[src/rtl/reg_hazard_scoreboard.sv]
// Hazard detection and forwarding-select unit: tracks in-flight writes, stalls on early load use.
// Optional macro RHS_PERF_CNT_EN adds saturating stall/forward performance counters.
module reg_hazard_scoreboard #(
  parameter int NREG   = 32,
  parameter int AW     = $clog2(NREG),
  parameter int NSRC   = 2,
  parameter int LAT    = 3,
  parameter int LD_RDY = 1,
  parameter int KILL   = 1,
  parameter int SW     = $clog2(LAT + 1)
) (
  input  logic                 clk,
  input  logic                 reset,
  input  logic                 i_id_valid,
  input  logic [AW-1:0]        i_id_rd,
  input  logic                 i_id_we,
  input  logic                 i_id_ld,
  input  logic [NSRC*AW-1:0]   i_id_rs,
  input  logic [NSRC-1:0]      i_id_rs_used,
  input  logic                 i_flush,
  output logic                 o_id_stall,
  output logic [NSRC*SW-1:0]   o_ex_fwd_sel,
`ifdef RHS_PERF_CNT_EN
  output logic                 o_ex_valid,
  output logic [31:0]          o_perf_stall_cnt,
  output logic [31:0]          o_perf_fwd_cnt
`else
  output logic                 o_ex_valid
`endif
);

  // The WB slot never changes a decision (write-before-read register file),
  // so only the searchable slots 0..LAT-2 are stored.
  localparam int NK = LAT - 1;
  localparam int NS = (LAT > 1) ? LAT - 1 : 1;

  logic [NS-1:0] r_v;
  logic [NS-1:0] r_ld;
  logic [AW-1:0] r_rd [NS];
  logic [SW-1:0] r_fwd_sel [NSRC];
  logic          r_ex_valid;

  logic [NS-1:0]   w_live;
  logic [NSRC-1:0] w_src_stall;
  logic [SW-1:0]   w_sel [NSRC];
  logic            w_stall;
  logic            w_accept;
  logic            w_push;

  always_comb begin
    for (int k = 0; k < NS; k++) begin
      w_live[k] = r_v[k] & ~(i_flush & (k < KILL));
    end
  end

  // Oldest-to-youngest scan so the youngest matching producer wins.
  always_comb begin
    for (int s = 0; s < NSRC; s++) begin
      w_sel[s]       = '0;
      w_src_stall[s] = 1'b0;
      if (i_id_rs_used[s] && (i_id_rs[s*AW +: AW] != '0)) begin
        for (int k = NK - 1; k >= 0; k--) begin
          if (w_live[k] && (r_rd[k] == i_id_rs[s*AW +: AW])) begin
            w_sel[s]       = SW'(k + 1);
            w_src_stall[s] = r_ld[k] && (k < LD_RDY);
          end
        end
      end
    end
  end

  assign w_stall    = i_id_valid & ~i_flush & ~reset & (|w_src_stall);
  assign w_accept   = i_id_valid & ~i_flush & ~w_stall;
  assign w_push     = w_accept & i_id_we & (i_id_rd != '0);
  assign o_id_stall = w_stall;
  assign o_ex_valid = r_ex_valid;

  always_ff @(posedge clk) begin
    if (reset) begin
      r_v        <= '0;
      r_ld       <= '0;
      r_ex_valid <= 1'b0;
      for (int k = 0; k < NS; k++) begin
        r_rd[k] <= '0;
      end
    end else begin
      r_v[0]     <= w_push;
      r_ld[0]    <= w_push & i_id_ld;
      r_rd[0]    <= i_id_rd;
      r_ex_valid <= w_accept;
      for (int k = 1; k < NS; k++) begin
        r_v[k]  <= w_live[k-1];
        r_ld[k] <= r_ld[k-1];
        r_rd[k] <= r_rd[k-1];
      end
    end
  end

  for (genvar gi = 0; gi < NSRC; gi++) begin : g_fwd
    always_ff @(posedge clk) begin
      if (reset) begin
        r_fwd_sel[gi] <= '0;
      end else begin
        r_fwd_sel[gi] <= w_accept ? w_sel[gi] : '0;
      end
    end
    assign o_ex_fwd_sel[gi*SW +: SW] = r_fwd_sel[gi];
  end

`ifdef RHS_PERF_CNT_EN
  logic [31:0] r_perf_stall_cnt;
  logic [31:0] r_perf_fwd_cnt;

  always_ff @(posedge clk) begin
    if (reset) begin
      r_perf_stall_cnt <= '0;
      r_perf_fwd_cnt   <= '0;
    end else begin
      if (w_stall && (r_perf_stall_cnt != 32'hFFFF_FFFF)) begin
        r_perf_stall_cnt <= r_perf_stall_cnt + 32'd1;
      end
      if ((|o_ex_fwd_sel) && (r_perf_fwd_cnt != 32'hFFFF_FFFF)) begin
        r_perf_fwd_cnt <= r_perf_fwd_cnt + 32'd1;
      end
    end
  end

  assign o_perf_stall_cnt = r_perf_stall_cnt;
  assign o_perf_fwd_cnt   = r_perf_fwd_cnt;
`endif

endmodule
[config.mk]
export PLATFORM = asap7
export DESIGN_NAME = reg_hazard_scoreboard
export DESIGN_NICKNAME = d
export VERILOG_FILES = /design/src/rtl/reg_hazard_scoreboard.sv
export SDC_FILE = /design/constraint.sdc
export NUM_CORES = 1
export LEC_CHECK = 0
export ABC_CLOCK_PERIOD_IN_PS = 475
export BUFFER_PORTS_ARGS = -buffer_cell BUFx2_ASAP7_75t_R
export CAP_MARGIN = 20
export CORE_MARGIN = 1
export CORE_UTILIZATION = 56
export CORNER = BC
export CTS_CLUSTER_SIZE = 10
export DETAILED_ROUTE_END_ITERATION = 8
export GPL_TIMING_DRIVEN = 0
export HOLD_SLACK_MARGIN = 3.0
export PLACE_DENSITY = 0.85
export SLEW_MARGIN = 20
export SYNTH_ARGS = -nofsm -noshare
export SYNTH_HDL_FRONTEND = slang
export SYNTH_SLANG_ARGS = --single-unit
[constraint.sdc]
# times in ps, capacitances in fF
create_clock -name clk -period 475 [get_ports clk]
set_input_delay 95 -clock clk [delete_from_list [all_inputs] [get_ports clk]]
set_output_delay 95 -clock clk [all_outputs]
set_load 2 [all_outputs]
[asap7_excerpts/config.mk]
# Excerpt of asap7/config.mk
# The design's config.mk overrides what is set with ?=.
export DONT_USE_CELLS          = *x1p*_ASAP7* *xp*_ASAP7*
export DONT_USE_CELLS          += SDF* ICG*
export IO_PLACER_H             ?= M4
export IO_PLACER_V             ?= M5
export MIN_ROUTING_LAYER       ?= M2
export MIN_CLK_ROUTING_LAYER   ?= M4
export MAX_ROUTING_LAYER       ?= M7
[asap7_excerpts/tech.lef]
# Excerpt of asap7/lef/asap7_tech_1x_201209.lef
LAYER M2
  TYPE ROUTING ;
  DIRECTION HORIZONTAL ;
  WIDTH 0.018 ;
  PITCH 0.045 0.036 ;
END M2
LAYER M3
  TYPE ROUTING ;
  DIRECTION VERTICAL ;
  PITCH 0.036 ;
  WIDTH 0.018 ;
END M3
LAYER M4
  TYPE ROUTING ;
  DIRECTION HORIZONTAL ;
  PITCH 0.048 ;
  WIDTH 0.024 ;
END M4
LAYER M5
  TYPE ROUTING ;
  DIRECTION VERTICAL ;
  PITCH 0.048 ;
  WIDTH 0.024 ;
END M5
LAYER M6
  TYPE ROUTING ;
  DIRECTION HORIZONTAL ;
  PITCH 0.064 ;
  WIDTH 0.032 ;
END M6
LAYER M7
  TYPE ROUTING ;
  DIRECTION VERTICAL ;
  PITCH 0.064 ;
  WIDTH 0.032 ;
  TYPE ROUTING ;
  DIRECTION VERTICAL ;
END M7
# Excerpt of asap7/lef/asap7sc7p5t_28_R_1x_220121a.lef
SITE asap7sc7p5t
  CLASS CORE ;
  SIZE 0.054 BY 0.270 ;
END asap7sc7p5t
[asap7_excerpts/setRC.tcl]
# Excerpt of asap7/setRC.tcl
# Resistance in kohm and capacitance in fF, per um of wire. Final timing uses extracted values instead.
set_layer_rc -layer M2 -resistance 4.62311E-02 -capacitance 1.84542E-01
set_layer_rc -layer M3 -resistance 3.63251E-02 -capacitance 1.53955E-01
set_layer_rc -layer M4 -resistance 2.03083E-02 -capacitance 1.89434E-01
set_layer_rc -layer M5 -resistance 1.93005E-02 -capacitance 1.71593E-01
set_layer_rc -layer M6 -resistance 1.18619E-02 -capacitance 1.76146E-01
set_layer_rc -layer M7 -resistance 1.25311E-02 -capacitance 1.47030E-01
set_wire_rc -signal -resistance 3.23151E-02 -capacitance 1.73323E-01
set_wire_rc -clock -resistance 5.13971E-02 -capacitance 1.44549E-01
[asap7_excerpts/cells.lib]
/* Parts of the Liberty data used for synthesis and timing (excerpt, values as in the source). It
   holds, for a selection of cell families, the type with the most instances after synthesis (run
   1). Some cells of the worst setup path after layout (run 1) are included. Delay tables are given
   for some arcs of that path, cut to the rows and columns near its slews and loads. Units and
   nominal conditions, the same in each file, are given once. Everything else is left out. */
/* asap7/lib/NLDM/asap7sc7p5t_INVBUF_RVT_FF_nldm_220122.lib.gz */
library (asap7sc7p5t_INVBUF_RVT_FF_nldm_211120) {
  delay_model : table_lookup;
  capacitive_load_unit (1,ff);
  leakage_power_unit : "1pW";
  time_unit : "1ps";
  voltage_unit : "1V";
  nom_temperature : 0;
  nom_voltage : 0.77;
  operating_conditions (PVT_0P77V_0C) {
    process : 1;
    temperature : 0;
    voltage : 0.77;
  }
  lu_table_template (delay_template_7x7_x1) {
    variable_1 : input_net_transition;
    variable_2 : total_output_net_capacitance;
  }
  cell (BUFx2_ASAP7_75t_R) {
    area : 0.0729;
    pin (Y) {
      direction : output;
      function : "A";
      max_capacitance : 92.16;
      timing () {
        related_pin : "A";
        timing_sense : positive_unate;
        timing_type : combinational;
        cell_rise (delay_template_7x7_x1) {
          index_1 ("5, 10, 20, 40");
          index_2 ("1.44, 2.88, 5.76, 11.52");
          values ( \
            "12.833, 15.1458, 19.2469, 27.0069", \
            "14.375, 16.6819, 20.7855, 28.5441", \
            "17.1077, 19.4002, 23.4934, 31.2509", \
            "20.8177, 23.184, 27.2907, 35.1222" \
          );
        }
      }
    }
    pin (A) {
      direction : input;
      capacitance : 0.577042;
    }
  }
  cell (INVx1_ASAP7_75t_R) {
    area : 0.04374;
    leakage_power () {
      value : 32.6162;
    }
    pin (Y) {
      direction : output;
      function : "!A";
      max_capacitance : 46.08;
    }
    pin (A) {
      direction : input;
      capacitance : 0.683716;
    }
  }
}
/* asap7/lib/NLDM/asap7sc7p5t_OA_RVT_FF_nldm_211120.lib.gz */
library (asap7sc7p5t_OA_RVT_FF_nldm_211120) {
  lu_table_template (delay_template_7x7_x1) {
    variable_1 : input_net_transition;
    variable_2 : total_output_net_capacitance;
  }
  cell (OAI21x1_ASAP7_75t_R) {
    area : 0.11664;
    pin (Y) {
      direction : output;
      function : "(!A1 * !A2) + (!B)";
      max_capacitance : 46.08;
      timing () {
        related_pin : "A1";
        timing_sense : negative_unate;
        timing_type : combinational;
        cell_fall (delay_template_7x7_x1) {
          index_1 ("10, 20");
          index_2 ("1.44, 2.88, 5.76, 11.52");
          values ( \
            "8.20331, 11.2231, 17.0461, 28.5725", \
            "9.48916, 12.9308, 18.9553, 30.5535" \
          );
        }
      }
    }
    pin (A1) {
      direction : input;
      capacitance : 1.23921;
    }
    pin (A2) {
      direction : input;
      capacitance : 1.07892;
    }
    pin (B) {
      direction : input;
      capacitance : 1.37889;
    }
  }
}
/* asap7/lib/NLDM/asap7sc7p5t_SIMPLE_RVT_FF_nldm_211120.lib.gz */
library (asap7sc7p5t_SIMPLE_RVT_FF_nldm_250407) {
  lu_table_template (delay_template_7x7) {
    variable_1 : input_net_transition;
    variable_2 : total_output_net_capacitance;
  }
  cell (AND2x2_ASAP7_75t_R) {
    area : 0.08748;
    cell_leakage_power : 91.3895;
    leakage_power () {
      value : 91.3895;
    }
    pin (Y) {
      direction : output;
      function : "(A * B)";
      max_capacitance : 92.16;
    }
    pin (A) {
      direction : input;
      capacitance : 0.565527;
    }
    pin (B) {
      direction : input;
      capacitance : 0.577011;
    }
  }
  cell (AND5x1_ASAP7_75t_R) {
    area : 0.11664;
    pin (Y) {
      direction : output;
      function : "(A * B * C * D * E)";
      max_capacitance : 368.64;
      timing () {
        related_pin : "B";
        timing_sense : positive_unate;
        timing_type : combinational;
        cell_rise (delay_template_7x7) {
          index_1 ("5, 10");
          index_2 ("5.76, 11.52");
          values ( \
            "40.5019, 56.44", \
            "41.4794, 57.4004" \
          );
        }
      }
    }
    pin (A) {
      direction : input;
      capacitance : 0.565781;
    }
    pin (B) {
      direction : input;
      capacitance : 0.521039;
    }
    pin (C) {
      direction : input;
      capacitance : 0.519626;
    }
    pin (D) {
      direction : input;
      capacitance : 0.519304;
    }
    pin (E) {
      direction : input;
      capacitance : 0.560405;
    }
  }
  cell (NOR2x1_ASAP7_75t_R) {
    area : 0.08748;
    pin (Y) {
      direction : output;
      function : "(!A * !B)";
      max_capacitance : 46.08;
      timing () {
        related_pin : "B";
        timing_sense : negative_unate;
        timing_type : combinational;
        cell_rise (delay_template_7x7) {
          index_1 ("20, 40");
          index_2 ("0.72, 1.44, 2.88");
          values ( \
            "9.11875, 11.9025, 16.3684", \
            "11.4874, 15.1058, 20.9371" \
          );
        }
      }
    }
    pin (A) {
      direction : input;
      capacitance : 1.08944;
    }
    pin (B) {
      direction : input;
      capacitance : 1.10419;
    }
  }
  cell (XOR2x2_ASAP7_75t_R) {
    area : 0.16038;
    cell_leakage_power : 157.72;
    leakage_power () {
      value : 157.72;
    }
    pin (Y) {
      direction : output;
      function : "(A * !B) + (!A * B)";
      max_capacitance : 92.16;
      timing () {
        related_pin : "B";
        timing_sense : non_unate;
        timing_type : combinational;
        cell_rise (delay_template_7x7) {
          index_1 ("10, 20");
          index_2 ("1.44, 2.88");
          values ( \
            "25.3921, 28.0178", \
            "28.3523, 30.9757" \
          );
        }
      }
    }
    pin (A) {
      direction : input;
      capacitance : 0.995826;
    }
    pin (B) {
      direction : input;
      capacitance : 1.08174;
    }
  }
}
/* asap7/lib/NLDM/asap7sc7p5t_SEQ_RVT_FF_nldm_220123.lib */
library (asap7sc7p5t_SEQ_RVT_FF_nldm_220123) {
  cell (DFFHQNx1_ASAP7_75t_R) {
    area : 0.2916;
    leakage_power () {
      value : 150.698;
    }
    pin (QN) {
      direction : output;
      function : "IQN";
      max_capacitance : 46.08;
    }
    pin (CLK) {
      direction : input;
      capacitance : 0.52201;
    }
    pin (D) {
      direction : input;
      capacitance : 0.62135;
    }
    ff (IQN,IQNN) {
      clocked_on : "CLK";
      next_state : "!D";
    }
  }
}
# After elaboration in Yosys (flattened, before gate mapping)

Memory sizes are Yosys's and may differ from the RTL's.
Cells that the tools add are included.

Equality and inequality tests: 4
Mux-type cells: 19
Bitwise operators: 15
Reduce and logical (&&, ||, !) cells: 10

Operators with widths:

| cell              | count |
|---|---|
| $eq 5x5->1        | 4 |
| $mux 2            | 10 |
| $reduce_bool 5->1 | 3 |
| $mux 5            | 2 |
| $and 1x1->1       | 8 |
| $mux 1            | 7 |
| $logic_and 1x1->1 | 6 |
| $or 1x1->1        | 4 |
| $not 1->1         | 3 |
| $reduce_or 2->1   | 1 |

Register bits after elaboration: 4
Bits in writable memories: 14
Input port bits: 23
Output and inout bits: 6
Word-level logic and storage cells: 53
Memories kept: 2

Memory list:

| memory    | depth | bits a word | read ports | clocked after memory_dff | wr ports | line | text |
|---|---|---|---|---|---|---|---|
| r_rd      | 2     | 5           | 2          | 0                        | 2        | 39   | `logic [AW-1:0] r_rd [NS];` |
| r_fwd_sel | 2     | 2           | 2          | 0                        | 2        | 40   | `logic [SW-1:0] r_fwd_sel [NSRC];` |

# Longest topological paths before layout

Gate-level depths: netlist (run 1).

Depth after elaboration: 12
Gate-level depth with buffers: 5
Depth with buffers taken out: 5

# Least setup slack after synthesis (run 1)

No wires, ideal clock.

Path kind: input-to-output
Start point: input i_id_rs[6]
End point: output o_id_stall
Arrival time: 195.2 ps
Required time: 380.0 ps
Path slack: 184.8 ps
Cell stages on the path: 5
Buffers on the path: 0
Cells stage by stage: XOR2x2 > AND5x2 > AND4x2 > OAI21x1 > NOR2x1

Longest elaborated chain between the ends: 6
Elaborated cells on any way between the ends: 8
Those cells by class: 1 x eq/ne; 2 x mux; 1 x bitwise; 4 x reduce/logical

RTL lines:

| element             | line | text |
|---|---|---|
| from (decl)         | 18   | `input logic [NSRC*AW-1:0] i_id_rs,` |
| $eq 5x5->1          | 63   | `if (w_live[k] && (r_rd[k] == i_id_rs[s*AW +: AW])) begin` |
| $logic_and 1x1->1   | 63   |  |
| $mux 1              | 63   |  |
| $mux 1 (*)          | 61   | `if (i_id_rs_used[s] && (i_id_rs[s*AW +: AW] != '0)) begin` |
| $reduce_or 2->1 (*) | 72   | `assign w_stall = i_id_valid & ~i_flush & ~reset & (\|w_src_stall);` |
| $and 1x1->1 (*)     | 72   |  |
| to (decl)           | 21   | `output logic o_id_stall,` |

Mark *: on every way between the ends. The rest lies on a longest branch, timed or not.

# Final worst setup path (run 1)

Start point: input i_id_rs[1]
End point: output o_id_stall

The elaborated chain is that of the path after synthesis.

# Cells and area after synthesis (run 1), for the excerpt's cell types

Instances and area:

| cell type        | count | total area (um2) |
|---|---|---|
| DFFHQNx1         | 18    | 5.249 |
| INVx1            | 11    | 0.481 |
| AND2x2           | 8     | 0.700 |
| XOR2x2           | 7     | 1.123 |
| NOR2x1           | 7     | 0.612 |
| AND5x1           | 2     | 0.233 |
| OAI21x1          | 1     | 0.117 |
| other types (19) | 39    | 5.016 |
| all cells        | 93    | 13.530 |

# Cell delays on the worst setup path of the routed design (run 1)

Loads are pin plus wire capacitance. Wire resistance can move a delay away from a plain table lookup.

Path kind: input-to-output
Input arrival: 95.0 ps

Arcs:

| cell type | arc   | edges      | wire delay to the input (ps) | input slew (ps) | fanout | load capacitance (fF) | arc delay (ps) | arrival at the output (ps) |
|---|---|---|---|---|---|---|---|---|
| BUFx2     | A->Y  | rise->rise | 0.0                          | 0.1             | 3      | 2.98                  | 13.7           | 108.7 |
| XOR2x2    | B->Y  | rise->rise | 0.3                          | 12.2            | 2      | 1.32                  | 25.8           | 134.8 |
| AND5x1    | B->Y  | rise->rise | 0.1                          | 8.8             | 1      | 1.42                  | 29.2           | 164.1 |
| AND3x4    | C->Y  | rise->rise | 0.2                          | 16.0            | 3      | 3.29                  | 22.8           | 187.1 |
| OAI21x1   | A1->Y | rise->fall | 0.4                          | 11.3            | 5      | 4.99                  | 15.5           | 203.1 |
| NOR2x1    | B->Y  | fall->rise | 0.4                          | 29.1            | 1      | 0.65                  | 9.9            | 213.4 |
| BUFx2     | A->Y  | rise->rise | 0.0                          | 12.5            | 1      | 2.12                  | 16.1           | 229.5 |

Arrival time: 229.7 ps
Required time: 380.0 ps
Path slack: 150.3 ps

==> flow_metrics.env, run 1 <==
export IMPL_outcome="complete, no violations"
export IMPL_yosysUniqueCellTypes=26
export IMPL_dp_hpwl_um=212
export IMPL_stdcell_count=157
export IMPL_drv_cap=0
export IMPL_dpl_worst_slack_ps=151
export IMPL_critPathKind="in -> out"
export IMPL_p_leak_nw=10.2
export IMPL_syn_area_um2=13.5
export IMPL_finalWeightedCongestion=0.495
export IMPL_die_w_um=6.92
export IMPL_setup_viol=0
export IMPL_synth_top_area_share_pct=38.8
export IMPL_die_area_um2=47.8
export IMPL_dp_cells=154
export IMPL_relSlewSlack_pct=86.7
export IMPL_cts_root_buf="BUFx2"
export IMPL_syn_nets=116
export IMPL_htreeDepth=1
export IMPL_hold_viol=0
export IMPL_gr_total_overflow=0
export IMPL_track_usage_pct=6.69
export IMPL_cts_setup_buffers=0
export IMPL_num_rows=17
export IMPL_arrival_ps=230
export IMPL_ys_seq_area_share_pct=38.8
export IMPL_total_power_mw=0.106
export IMPL_design_area_um2=16.7
export IMPL_crit_reg2reg_launch="r_rd[0][4]$_SDFF_PP0_"
export IMPL_grt_pass1_vias=1010
export IMPL_synth_compound_area_share_pct=7.65
export IMPL_tightest_slew_ps=42.4
export IMPL_hp_start="r_ld[0]$_SDFF_PP0_"
export IMPL_crit_path_max_fanout=5
export IMPL_synth_seq_cells=18
export IMPL_tns_ps=0
export IMPL_cp_end_kind="primary output"
export IMPL_finalHoldWorstSlack_ps=39.9
export IMPL_start_util_pct=60.7
export IMPL_yosys_area_top_type="DFFHQNx1"
export IMPL_yosys_warnings=1
export IMPL_period_needed_ps=325
export IMPL_crit_start="i_id_rs[1]"
export IMPL_wire_per_inst_um=1.54
export IMPL_clk_latency_ps=32
export IMPL_netlist_instances=93
export IMPL_fmax_ghz=3.08
export IMPL_die_y_um=6.92
export IMPL_vdd_drop_max_mv=2.32
export IMPL_hold_buffers=0
export IMPL_yosys_top_cells_area="DFFHQNx1 39%, XOR2x2 8.3%, XNOR2x2 5.9%, AND2x2 5.2%, NOR2x1 4.5%"
export IMPL_viasPerCell=5.98
export IMPL_synthXorXnorAreaFrac_pct=16.8
export IMPL_cts_tree="built"
export IMPL_vias=939
export IMPL_fin_skew_ps=2.11
export IMPL_clock_sinks=18
export IMPL_wl_um=241
export IMPL_cts_resized=0
export IMPL_cts_buffer_depth=2
export IMPL_first_pass_iters=2
export IMPL_nNetsFinal=148
export IMPL_worstPathRequired_ps=380
export IMPL_grt_max_degree=10
export IMPL_ant_nets=0
export IMPL_fill_cells=110
export IMPL_power_density_nw_per_um2=6350
export IMPL_synthSimpleGateAreaFrac_pct=31.7
export IMPL_report_final_slew_viol_count=0
export IMPL_core_area_um2=22.3
export IMPL_grt_first_pass_wirelength_um=412
export IMPL_clk_pin_slew_ps=21
export IMPL_synth_comb_area_leader="simple AND/OR/NAND/NOR gates"
export IMPL_numCtsBuffers=3
export IMPL_avgSynthCellArea_um2=0.145
export IMPL_fin_ws_ps=150
export IMPL_numPortBuffers=27
export IMPL_min_path_type="reg -> reg"
export IMPL_rsz0062_at_grt="false"
export IMPL_placed_area_um2=16.5
export IMPL_syn2layout_area_growth_pct=23.5
export IMPL_worstSetupStartpointType="primary input"
export IMPL_design_portCount=29
export IMPL_antenna_cells=0
export IMPL_drt_initial_drc_count=16
export IMPL_drc=0
export IMPL_synthAdderAreaFrac_pct=0
export IMPL_fin_crit_sh_pct=68.4
export IMPL_drive_above_1_share_pct=50.4
export IMPL_postLayoutCoreUtil_pct=74.9
==> power breakdown <==
group | internal [mW] | switching, mW | leakage, nW
clock | 0.00865 | 0.0162 | 0.130
sequential | 0.0582 | 0.00231 | 2.93
combinational | 0.0127 | 0.00806 | 7.10
total | 0.0796 | 0.0266 | 10.2
==> sequential cells by signal, indices dropped and copies added (netlist names) <==
name / count
r_rd: 10
r_v: 2
o_ex_valid: 1
r_fwd_sel: 4
r_ld: 1
==> logic make-up (layout without fill, tap and decap cells) <==
| kind of cell | Yosys count | in the layout |
|---|---|---|
| buffers and inverters | 13 | 43 |
| AOI/OAI and AO/OA | 8 | 8 |
| DFF | 18 | 18 |
| and+or+nand+nor | 40 | 40 |
| xor gates and xnor gates | 14 | 14 |
==> layout make-up <==
cell class                      instances  area (um^2)  area share [%]
Multi-Input combinational cell         62         7.60            45.5
Clock buffer                            3        0.219            1.31
Timing Repair Buffer                   27         1.97            11.8
Sequential cell                        18         5.25            31.4
Buffer                                  1        0.146           0.873
Tap cell                               34        0.991            5.93
Inverter                               12        0.539            3.23
==> synth_stat cells <==
cell type / instances
XNOR2x2: 5
AND4x2: 2
AND2x2: 8
INVx1: 11
OR4x1: 1
XOR2x1: 2
OR5x1: 4
OAI21x1: 1
AOI21x1: 1
OA21x2: 1
INVx2: 1
NOR2x1: 7
NAND2x1: 3
OR2x2: 1
AND5x2: 2
AND5x1: 2
AND4x1: 1
DFFHQNx1: 18
AND3x4: 1
AND3x1: 6
AOI22x1: 2
BUFx6f: 1
OA211x2: 1
OA22x2: 2
XOR2x2: 7
OR3x1: 2
==> layer usage <==
metal,vias up,wire length [um],GRT usage (%)
M1,378,-,-
M2,490,83,11.9
M3,55,123,14.6
M4,16,18,2.49
M5,0,15,3.50
M6,0,0,0
M7,-,0,0
==> critical path, cell delays in order <==
cell and delay (ps):
BUFx2 14, XOR2x2 26, AND5x1 29, AND3x4 23
OAI21x1 16, NOR2x1 10, BUFx2 16
==> cells in the final DEF (no fill, tap or decap) <==
cell type,instances
OA21x2,1
AND5x1,2
NAND2x1,3
OA211x2,1
XNOR2x2,5
AND4x1,1
OAI21x1,1
OR5x1,4
AND3x4,1
AND4x2,2
OR3x1,2
INVx1,11
NOR2x1,7
OR2x2,1
AND2x2,8
DFFHQNx1,18
BUFx2,30
AND5x2,2
OA22x2,2
AOI21x1,1
XOR2x2,7
AOI22x1,2
INVx2,1
XOR2x1,2
BUFx6f,1
OR4x1,1
AND3x1,6
==> path summary, 6_finish.rpt <==
| kind | end | slack [ps] | cells past startpoint |
|---|---|---|---|
| setup / recovery | o_id_stall | 150 | 7 |
| hold / removal | r_fwd_sel[0][0]$_SDFF_PP0_ | 40 | 1 |
| setup reg to reg | r_fwd_sel[0][1]$_SDFF_PP0_ | 292 | 5 |
| hold reg to reg | r_fwd_sel[0][0]$_SDFF_PP0_ | 40 | 1 |
No activity file was read; power rests on OpenSTA's default activity.
==> run 2, diff against run 1 <==
--- a/config.mk
+++ b/config.mk
@@ -5,17 +5,17 @@
 export SDC_FILE = /design/constraint.sdc
 export NUM_CORES = 1
 export LEC_CHECK = 0
-export ABC_CLOCK_PERIOD_IN_PS = 475
+export ABC_CLOCK_PERIOD_IN_PS = 337
 export BUFFER_PORTS_ARGS = -buffer_cell BUFx2_ASAP7_75t_R
 export CAP_MARGIN = 20
 export CORE_MARGIN = 1
-export CORE_UTILIZATION = 56
+export CORE_UTILIZATION = 52
 export CORNER = BC
 export CTS_CLUSTER_SIZE = 10
 export DETAILED_ROUTE_END_ITERATION = 8
 export GPL_TIMING_DRIVEN = 0
 export HOLD_SLACK_MARGIN = 3.0
-export PLACE_DENSITY = 0.85
+export PLACE_DENSITY = 0.8
 export SLEW_MARGIN = 20
 export SYNTH_ARGS = -nofsm -noshare
 export SYNTH_HDL_FRONTEND = slang
==> constraint.sdc (replaced) <==
# times in ps, capacitances in fF
create_clock -name clk -period 337 [get_ports clk]
set_input_delay 67.4 -clock clk [delete_from_list [all_inputs] [get_ports clk]]
set_output_delay 67.4 -clock clk [all_outputs]
set_load 2 [all_outputs]
==> run 2 against run 1 <==
Against the previous run:
- critical path depth is 1 lower
- sequential share of layout area is 0.33 points lower
- hold slack got worse by 0.89 ps
- non-clock buffer count is the same
- global-route usage shrank 0.58 points
- via count fell by 0.85%
- flip-flop and latch count unchanged
- power rose by 49%
- clock-buffer cell count rose by 1
==> flow_metrics.env, run 2 (synthesis results as in run 1) <==
export IMPL_tightest_slew_ps=43.5
export IMPL_nNetsFinal=148
export IMPL_final_cell_mix="30 x BUFx2, 18 x DFFHQNx1, 11 x INVx1"
export IMPL_fin_crit_sh_pct=82.7
export IMPL_numPortBuffers=27
export IMPL_viasPerCell=5.82
export IMPL_num_rows=18
export IMPL_die_w_um=7.10
export IMPL_first_pass_iters=2
export IMPL_regMostFlops="r_rd"
export IMPL_total_power_mw=0.158
export IMPL_drc=0
export IMPL_cp_end_kind="primary output"
export IMPL_dpl_worst_slack_ps=67.8
export IMPL_p_leak_nw=10.2
export IMPL_report_final_slew_viol_count=0
export IMPL_worstSetupStartpointType="register"
export IMPL_die_area_um2=50.4
export IMPL_wl_um=233
export IMPL_period_needed_ps=279
export IMPL_dp_cells=156
export IMPL_cts_setup_buffers=0
export IMPL_rsz0062_at_grt="false"
export IMPL_wire_per_inst_um=1.46
export IMPL_clk_pin_slew_ps=23
export IMPL_vdd_drop_max_mv=2.78
export IMPL_cts_tree="built"
export IMPL_hold_buffers=0
export IMPL_clk_latency_ps=33
export IMPL_largest_reg_flops=10
export IMPL_hold_viol=0
export IMPL_design_portCount=29
export IMPL_cts_buffer_depth=2
export IMPL_htreeDepth=1
export IMPL_fmax_ghz=3.59
export IMPL_worstPathRequired_ps=270
export IMPL_tns_ps=0
export IMPL_outcome="complete, no violations"
export IMPL_drt_initial_drc_count=17
export IMPL_min_path_type="in -> reg"
export IMPL_finalWeightedCongestion=0.482
export IMPL_fin_skew_ps=2.76
export IMPL_grt_max_degree=11
export IMPL_antenna_cells=0
export IMPL_track_usage_pct=6.11
export IMPL_setup_viol=0
export IMPL_start_util_pct=55.4
export IMPL_grt_pass1_vias=918
export IMPL_placed_area_um2=16.5
export IMPL_ant_nets=0
export IMPL_syn2layout_area_growth_pct=24.8
export IMPL_stdcell_count=160
export IMPL_final_common_cell="BUFx2"
export IMPL_relSlewSlack_pct=86.4
export IMPL_cts_resized=0
export IMPL_dp_hpwl_um=208
export IMPL_arrival_ps=211
export IMPL_vias=931
export IMPL_fin_ws_ps=58.3
export IMPL_critPathKind="reg -> out"
export IMPL_design_area_um2=16.9
export IMPL_drive_above_1_share_pct=50.8
export IMPL_cts_root_buf="BUFx2"
export IMPL_die_y_um=7.10
export IMPL_grt_first_pass_wirelength_um=381
export IMPL_core_area_um2=24.4
export IMPL_gr_total_overflow=0
export IMPL_power_density_nw_per_um2=9380
export IMPL_numCtsBuffers=3
export IMPL_reg_top3="r_rd x10, r_fwd_sel x4, r_v x2"
export IMPL_drv_cap=0
export IMPL_crit_path_max_fanout=5
export IMPL_clock_sinks=18
run 2: changes by cell type in the layout (fill, tap and decap cells not counted):
cell,previous run,this run
BUFx4f,0,1
run 2: final timing paths:
kind | slack (ps) | from | to | cells after the start
max reg2reg | 156 | r_rd[0][4]$_SDFF_PP0_ | r_fwd_sel[0][1]$_SDFF_PP0_ | 5
min reg2reg | 40 | r_ld[0]$_SDFF_PP0_ | r_fwd_sel[0][0]$_SDFF_PP0_ | 1
max | 58 | r_rd[0][3]$_SDFF_PP0_ | o_id_stall | 6
min | 39 | reset | r_rd[0][5]$_SDFF_PP0_ | 2
run 2: metrics by stage:
step,utilization (%),hold WS (ps)
2_1_floorplan,-,37.7
3_3_place_gp,67.8,38.4
3_5_place_dp,67.8,38.9
4_1_cts,69.2,38.8
5_1_grt,69.2,38.3
6_report,69.2,39.0
run 2: critical path, stage by stage (launching register included):
cell,delay [ps]
DFFHQNx1,54
OR2x2,23
AND5x2,30
AND4x2,28
OAI21x1,16
NOR2x1,10
BUFx2,16
run 2: per-layer routing:
metal | vias up | wire length, um | part of all wire [%] | GRT usage (%)
M1 | 378 | - | - | -
M2 | 495 | 82 | 35 | 10.5
M3 | 40 | 121 | 52 | 13.4
M4 | 18 | 15 | 6.4 | 2.92
M5 | 0 | 14 | 6.0 | 2.90
M6 | 0 | 0 | 0 | 0
M7 | - | 0 | 0 | 0
run 2: power by group:
part | total, mW | switching [mW] | internal (mW) | leakage [nW]
Clock | 0.0440 | 0.0248 | 0.0192 | 0.217
Combinational | 0.0292 | 0.0113 | 0.0179 | 7.10
Sequential | 0.0853 | 0.00329 | 0.0820 | 2.93
Total | 0.158 | 0.0394 | 0.119 | 10.2
run 2: final cells by class:
type,count,area (um^2)
multi-input combinational,62,7.60
fill,145,7.52
sequential,18,5.25
timing repair buffer,27,1.97
tap,36,1.05
inverter,12,0.539
clock buffer,4,0.335
buffer,1,0.146
